File: config.mk
export PLATFORM = asap7
export DESIGN_NAME = stream_hash_multi
export DESIGN_NICKNAME = d
export VERILOG_FILES = /design/src/rtl/stream_hash_pkg.sv /design/src/rtl/stream_hash_out_reg.sv /design/src/rtl/stream_hash_multi.sv
export SDC_FILE = /design/constraint.sdc
export NUM_CORES = 1
export LEC_CHECK = 0
export BUFFER_PORTS_ARGS = -buffer_cell BUFx4_ASAP7_75t_R
export CAP_MARGIN = 25
export CORE_MARGIN = 1.5
export CORE_UTILIZATION = 35
export CORNER = TC
export CTS_CLUSTER_DIAMETER = 5
export DETAILED_ROUTE_END_ITERATION = 10
export GPL_TIMING_DRIVEN = 0
export PLACE_DENSITY = 0.51
export SYNTH_ARGS = -nofsm -noshare
export SYNTH_HDL_FRONTEND = slang
export SYNTH_HIERARCHICAL = 1
export SYNTH_MINIMUM_KEEP_SIZE = 0
export SYNTH_SLANG_ARGS = --single-unit
export TNS_END_PERCENT = 10
File: constraint.sdc
# times in ps, capacitances in fF
create_clock -name clk -period 420 [get_ports clk]
set_input_delay 42 -clock clk [delete_from_list [all_inputs] [get_ports clk]]
set_output_delay 42 -clock clk [all_outputs]
set_load 5 [all_outputs]
File: src/rtl/stream_hash_pkg.sv
// Shared types and helpers for the multi-context stream hash core:
// the management opcode set, the per-word mixing step and channel decode.
package stream_hash_pkg;

   typedef enum logic [1:0] {
      OP_INIT      = 2'b00,
      OP_READ      = 2'b01,
      OP_READ_INIT = 2'b10,
      OP_RSVD      = 2'b11
   } op_e;

   // Width-generic mixing step on a w-bit state carried in 64 bits.
   function automatic logic [63:0] hash_step(input logic [63:0] h,
                                             input logic [63:0] x,
                                             input int          rot,
                                             input logic [63:0] k,
                                             input int          w);
      logic [63:0] mask;
      logic [63:0] v;
      logic [63:0] r;
      mask = (w >= 64) ? '1 : ((64'd1 << w) - 64'd1);
      v    = (h ^ x) & mask;
      r    = ((v << rot) | (v >> (w - rot))) & mask;
      return (r + k) & mask;
   endfunction

   function automatic logic is_mgmt(input int ch, input int num_ctx);
      return (ch >= num_ctx);
   endfunction

   function automatic int ctx_idx(input int ch, input int num_ctx);
      return (ch >= num_ctx) ? (ch - num_ctx) : ch;
   endfunction

endpackage

File: src/rtl/stream_hash_out_reg.sv
// One-entry result register for the Avalon-ST source; load appears on the next edge.
// Sink ready is held low through reset and the first edge after it, then follows !valid || out_ready.
module stream_hash_out_reg #(
   parameter int HASH_W = 32,
   parameter int CH_W   = 1
) (
   input  logic              clk,
   input  logic              reset_n,
   input  logic              i_load,
   input  logic [HASH_W-1:0] i_dat,
   input  logic [CH_W-1:0]   i_ch,
   input  logic              i_out_ready,
   output logic              o_in_ready,
   output logic              o_vld,
   output logic [HASH_W-1:0] o_dat,
   output logic [CH_W-1:0]   o_ch
);

   logic              r_en;
   logic              r_vld;
   logic [HASH_W-1:0] r_dat;
   logic [CH_W-1:0]   r_ch;

   always_ff @(posedge clk or negedge reset_n) begin
      if (!reset_n) begin
         r_en  <= 1'b0;
         r_vld <= 1'b0;
         r_dat <= '0;
         r_ch  <= '0;
      end else begin
         r_en <= 1'b1;
         if (i_load) begin
            r_vld <= 1'b1;
            r_dat <= i_dat;
            r_ch  <= i_ch;
         end else if (i_out_ready) begin
            r_vld <= 1'b0;
         end
      end
   end

   assign o_in_ready = r_en && (!r_vld || i_out_ready);
   assign o_vld      = r_vld;
   assign o_dat      = r_dat;
   assign o_ch       = r_ch;

endmodule

File: src/rtl/stream_hash_multi.sv
// Multi-context streaming hash: data beats mix into context c, management beats init/read it.
// READ result is valid one edge after acceptance; all channels stall together while a result is unclaimed.
module stream_hash_multi
   import stream_hash_pkg::*;
#(
   parameter int          DATA_W    = 16,
   parameter int          HASH_W    = 32,
   parameter int          NUM_CTX   = 2,
   parameter int          ROT       = 5,
   parameter logic [31:0] MIX_CONST = 32'h9E3779B9,
   parameter logic [31:0] SEED      = 32'h0,
   parameter int          CH_W      = $clog2(2*NUM_CTX)
) (
   input  logic              clk,
   input  logic              reset_n,
   input  logic [DATA_W-1:0] in_data,
   input  logic [CH_W-1:0]   in_channel,
   input  logic              in_valid,
   output logic              in_ready,
   output logic [HASH_W-1:0] out_data,
   output logic [CH_W-1:0]   out_channel,
   output logic              out_valid,
   input  logic              out_ready
);

   localparam int                IDX_W  = (NUM_CTX > 1) ? $clog2(NUM_CTX) : 1;
   localparam logic [HASH_W-1:0] K_H    = HASH_W'(MIX_CONST);
   localparam logic [HASH_W-1:0] SEED_H = HASH_W'(SEED);

   logic [HASH_W-1:0] r_ctx [NUM_CTX];

   logic              w_acc;
   logic              w_ch_ok;
   logic              w_mgmt;
   logic [IDX_W-1:0]  w_idx;
   logic [HASH_W-1:0] w_x;
   logic [HASH_W-1:0] w_cur;
   logic [HASH_W-1:0] w_next;
   op_e               w_op;
   logic              w_load;
   logic              w_clear;

   assign w_acc   = in_valid && in_ready;
   // Unmapped channels are consumed but never touch a context or the output.
   assign w_ch_ok = int'(in_channel) < 2*NUM_CTX;
   assign w_mgmt  = is_mgmt(int'(in_channel), NUM_CTX);
   assign w_idx   = IDX_W'(ctx_idx(int'(in_channel), NUM_CTX));
   assign w_x     = HASH_W'(in_data);
   assign w_op    = op_e'(w_x[1:0]);
   assign w_cur   = r_ctx[w_idx];
   assign w_next  = HASH_W'(hash_step(64'(w_cur), 64'(w_x), ROT, 64'(K_H), HASH_W));

   assign w_load  = w_acc && w_ch_ok && w_mgmt && (w_op == OP_READ || w_op == OP_READ_INIT);
   assign w_clear = w_acc && w_ch_ok && w_mgmt && (w_op == OP_INIT || w_op == OP_READ_INIT);

   always_ff @(posedge clk or negedge reset_n) begin
      if (!reset_n) begin
         for (int i = 0; i < NUM_CTX; i++) r_ctx[i] <= SEED_H;
      end else if (w_acc && w_ch_ok && !w_mgmt) begin
         r_ctx[w_idx] <= w_next;
      end else if (w_clear) begin
         r_ctx[w_idx] <= SEED_H;
      end
   end

   stream_hash_out_reg #(
      .HASH_W (HASH_W),
      .CH_W   (CH_W)
   ) u_out_reg (
      .clk         (clk),
      .reset_n     (reset_n),
      .i_load      (w_load),
      .i_dat       (w_cur),
      .i_ch        (CH_W'(w_idx)),
      .i_out_ready (out_ready),
      .o_in_ready  (in_ready),
      .o_vld       (out_valid),
      .o_dat       (out_data),
      .o_ch        (out_channel)
   );

endmodule

# --- Word level (Yosys, flattened, before mapping) ---
# Index checks and enable logic that the tools add are counted.
op_classes:
  addsub: 2
  mul: 0
  div: 0
  n_lt_le_gt_ge: 3
  n_eq_ne: 2
  n_shift: 0
  n_mux: 11
  bitwise: 5
  reduce_logical: 15
op_table:
  columns: ["operator", "count"]
  rows:
  - ["$mux 32", 4]
  - ["$mux 64", 2]
  - ["$and 64x64->64", 1]
  - ["$bwmux 64", 1]
  - ["$not 64->64", 1]
  - ["$add 32x32->32 const B", 1]
  - ["$demux 32 s1", 1]
  - ["$or 32x5->32", 1]
  - ["$xor 32x16->32", 1]
  - ["$logic_and 1x1->1", 7]
  - ["$ge 2x2->1 const B", 2]
  - ["$reduce_bool 2->1", 2]
  - ["$logic_or 1x1->1", 3]
  - ["$mux 1", 3]
  - ["$eq 2x1->1 const B", 1]
  - ["$eq 2x2->1 const B", 1]
  - ["$logic_not 1->1", 2]
  - ["$logic_not 2->1", 1]
  - ["$lt 2x1->1 const B", 1]
  - ["$not 1->2", 1]
  - ["$sub 1x1->1 const B", 1]
totals:
  reg_bits: 99
  latch_bits: 0
  mem_bits_rw: 0
  romBits: 0
  input_bits: 22
  out_inout_bits: 36
  elab_cells: 44
  memories: 0

# --- Depth between registers and ports, before layout ---
depth:
  ltp_word: 11
  mapped_depth: 11

# --- By module ---
# Netlist, hierarchy kept.
modules_own_cells:
  columns: ["mod", "n_inst", "cells_per_inst", "area_per_inst_um2", "seq_area_each_um2"]
  rows:
  - ["stream_hash_multi", 1, 382, 59.078, 24.261]
  - ["stream_hash_out_reg", 1, 152, 22.847, 13.647]

# --- Least setup slack after synthesis ---
# Ideal clock, no wire load.
synth_timing:
  path_type: "register to register"
  startpoint: "register r_ctx[60] (netlist bit)"
  endpoint: "register r_ctx[22] (netlist bit)"
  setup_time_ps: 26.8
  arrival_ps: 360.0
  t_required_ps: 393.2
  path_slack_ps: 33.2
  path_stages_with_launch: 11
  path_buffers: 1
  cell_sequence: "DFFASRHQNx1 -> NOR3x1 -> AO32x1 -> NOR3x2 -> AO21x2 -> AO21x1 -> BUFx6f -> OA31x2 -> OA211x2 -> AO221x1 -> OAI22x1"
synth_via:
  elab_chain_cells: 8
synth_rtl:
  columns: ["item", "line", "text"]
  rows:
  - ["start, declared", "stream_hash_multi.sv:30", "logic [HASH_W-1:0] r_ctx [NUM_CTX];"]
  - ["start signal, assigned by index", "stream_hash_multi.sv:60", "r_ctx[w_idx] <= w_next;"]
  - ["$mux 32 (implied by the code) (3 in a row)", "stream_hash_multi.sv:50", "assign w_cur = r_ctx[w_idx];"]
  - ["$xor 32x16->32", "stream_hash_pkg.sv:22", "v = (h ^ x) & mask;"]
  - ["$or 32x5->32", "stream_hash_pkg.sv:23", "r = ((v << rot) | (v >> (w - rot))) & mask;"]
  - ["$add 32x32->32", "stream_hash_pkg.sv:24", "return (r + k) & mask;"]
  - ["$bwmux 64", "stream_hash_multi.sv:60", null]
  - ["$mux 64", "stream_hash_multi.sv:59", "end else if (w_acc && w_ch_ok && !w_mgmt) begin"]
# Every way passes these cells. The select of a mux whose other input is x is not followed.
# A chain may end at the register's enable or synchronous reset.

# --- Final worst setup path ---
layout_timing:
  startpoint: "register r_ctx[59] (netlist bit)"
  endpoint: "register r_ctx[54] (netlist bit)"
# Same word-level chain as after synthesis.

==> summary.md <==
| Metric | Value |
|---|---|
| Buf/Inv on CP | `1` |
| First drt pass iteration count | `4` |
| Routed WL | `around 1.9 mm` |
| Final min period | `403.9 ps` |
| Final Skew | `5.259 ps` |
| PD cells | `12410 nW/um^2` |
| Worst-path cell chain | `NOR3x1, AO32x2, NOR3x2, AO21x2, AO21x1, BUFx6f, OA31x2, OA211x2, AO221x1, OAI22x1` |
| Commonest non-fill, non-tap cell in the layout | `TIEHIx1` |
| H-Tree Level Count | `3` |
| Final cycle utilization of the critical path | `between 90% and 100%` |
| Crit Path Max Fanout | `10` |
| Syn Area/Cell | `0.1534 sq um` |
| Die ar. | `around 330 sq um` |
| CP delay by family, top | `compound AO/OA/AOI/OAI gates` |
| Largest net degree at the start of global routing | `~100` |
| Register Area | `~38 sq um` |
| Worst path max stage delay | `slightly below 80 ps` |
| Final hold violations | `0` |
| Multi-input gate area | `approximately 38 sq um` |
| TritonCTS buffer count | `9` |
| Clk buf depth | `2` |
| Max_cap viols | `0` |
| Slew HR | `between 50% and 60%` |
| Total GRT Usage | `approximately 6.7%` |
| Synthesized flop and latch total | `100` |
| CTS root buffer | `BUFx4` |
| Maximum clock rate | `between 2 and 2.5 GHz` |
| Layout area overhead | `19.77%` |
| Drt drc | `0` |
| Ys Warns | `33` |
| Share of layout cells above drive strength 1 | `31.88%` |
| CTS tree | `done` |
| Ys async rst share | `100.0%` |
| IR Drop Worst-Case VDD | `2.543 mV` |
| WS Path Type | `flip-flop to flip-flop` |
| Die Width | `18.30 um` |
| Core box area | `around 230 sq um` |
| Nature of the critical path endpoint | `flip-flop` |
| Clock Latency Late Sink | `between 60 and 70 ps` |
| Vias in the first global route | `5116` |
| Min Hold Slack | `~5.7 ps` |
| Clk slew on worst S/H paths | `~30 ps` |
| Synthesized area | `81.93 sq um` |
| Fill count | `~1200` |
| Crit path DAT | `451 ps` |
| Seq/Total Area, Yosys | `46.27%` |
| Slew Viols, Final | `0` |
| Main flop type after synthesis | `DFFASRHQNx1` |
| Hold Path Class | `input pin to flip-flop` |
| Vias | `5581` |
| Nets | `between 700 and 800` |
| Ant diodes | `0` |
| Clock sinks | `100` |
| Synth area leader | `DFFASRHQNx1` |
| Yosys top cell area share | `about 46%` |
| Lkg Pwr | `around 63 nW` |
| Via density | `approximately 6.8` |
| Nature of the critical path startpoint | `flip-flop` |
| Unrepaired setup endpoints after global routing | `false` |
| Routability Congestion | `around 0.55` |
| Detail Placement HPWL | `about 1.3 mm` |
| DRT iter0 DRCs | `between 150 and 200` |
| Remaining Overflow, GRT | `0` |
| WP data required | `467 ps` |
| Largest cells by area after synthesis | `DFFASRHQNx1, OAI22x1, AO21x1` |
| Slowest cell on crit path | `DFFASRHQNx1` |
| DR WL/cell | `2.255 um` |
| Post-DRT Antenna Nets | `0` |
| Io pins | `58` |
| Post-Synthesis Cells | `roughly 530` |
| Port-buffer cells | `57` |
| Outcome | `complete, no violations` |
| Setup-failing EPs final | `0` |
| Slew @ Worst Pin | `between 100 and 150 ps` |
| Initial core utilization | `a little over a third` |
| Count of cell types in the netlist | `36` |
| Die Y | `about 18 um` |
| Final setup TNS | `0 ps` |
| First-pass GRT wire length | `around 2.9 mm` |
| Commonest non-fill, non-tap cells in the layout | `TIEHIx1, DFFASRHQNx1, INVx1` |
| # rows | `56` |
## sequential cells by signal, summed over array words and instances (netlist names)
signal,cells
u_out_reg/r_en,1
r_ctx,64
u_out_reg/o_ch,2
u_out_reg/o_dat,32
u_out_reg/o_vld,1
## synth_stat cells (all sizes together), types with 2 or more instances
master and number:
XOR2 20, OA21 12, NOR3 2, NAND3 2
DFFASRHQN 100, OA211 5, XNOR2 23, INV 72
AND2 40, AO221 2, TIEHI 2, NOR2 39
BUF 31, OAI22 62, OR3 9, NAND2 13
AND3 3, AO32 4, AO21 63, OR2 4
AND4 4, OAI21 3, AOI21 12, OA31 2
## kinds of logic after synthesis
group	count (synthesis)	share of synthesized area, %
other	3	0.1602
DFF	100	46.27
buffers and inverters	103	7.670
xor gates and xnor gates	43	8.471
and+or+nand+nor	118	13.24
AOI/OAI and AO/OA	167	24.19
## report_power, final
| group | internal, mW | switching [mW] |
|---|---|---|
| Clock | 0.0754 | 0.0986 |
| Combinational | 0.284 | 0.299 |
| Sequential | 0.385 | 0.0763 |
## metrics by stage
stage	worst slack (ps)	cell area [sq um]	utilization, %	total power [mW]	instances
after global routing	5.922	98.12	42.47	1.263	824
after CTS	1.826	97.42	42.16	1.222	820
after global placement	-20.12	95.34	41.26	1.042	802
after floorplan	33.24	86.26	-	0.9211	633
final	16.09	98.12	42.47	1.218	824
after detailed placement	-18.99	95.34	41.26	1.047	802
## worst paths after layout
check / from / to / slack (ps) / depth (start not counted)
worst max-delay path: r_ctx[59] / r_ctx[54] / 16 / 10
worst min-delay path: in_channel[0] / u_out_reg/o_ch[0] / 6 / 2
worst max register to register: r_ctx[59] / r_ctx[54] / 16 / 10
worst min register to register: r_ctx[21] / r_ctx[21] / 55 / 1
max in group asynchronous: reset_n / r_ctx[14] / 300 / 3
min in group asynchronous: reset_n / u_out_reg/o_ch[1] / 6 / 2
## layout make-up
class,instances,share of cell area [%]
Buffer,31,3.180
Multi-Input combinational cell,328,38.34
Sequential cell,100,38.63
Clock inverter,3,0.3120
Clock buffer,13,1.634
Timing Repair Buffer,63,6.805
Tie cell,102,4.547
Tap cell,112,3.328
Inverter,72,3.224
## timing repair
| item | CTS | global route |
|---|---|---|
| resized for setup | 0 | 1 |
| cloned | 0 | 0 |
| endpoints found under the hold margin | 0 | 29 |
| endpoints found under the setup margin | 2 | 2 |
| hold buffers | 0 | 1 |
| setup buffers | 2 | 2 |
## layer usage
metal	vias to the layer above	routed length (um)	global-route usage [%]
M2	3266	782	16.19
M4	52	109	1.459
M3	243	925	13.50
M7	-	0	0
M1	2020	-	-
M5	0	40	1.503
M6	0	0	0
(Power assumes the default switching activity.)
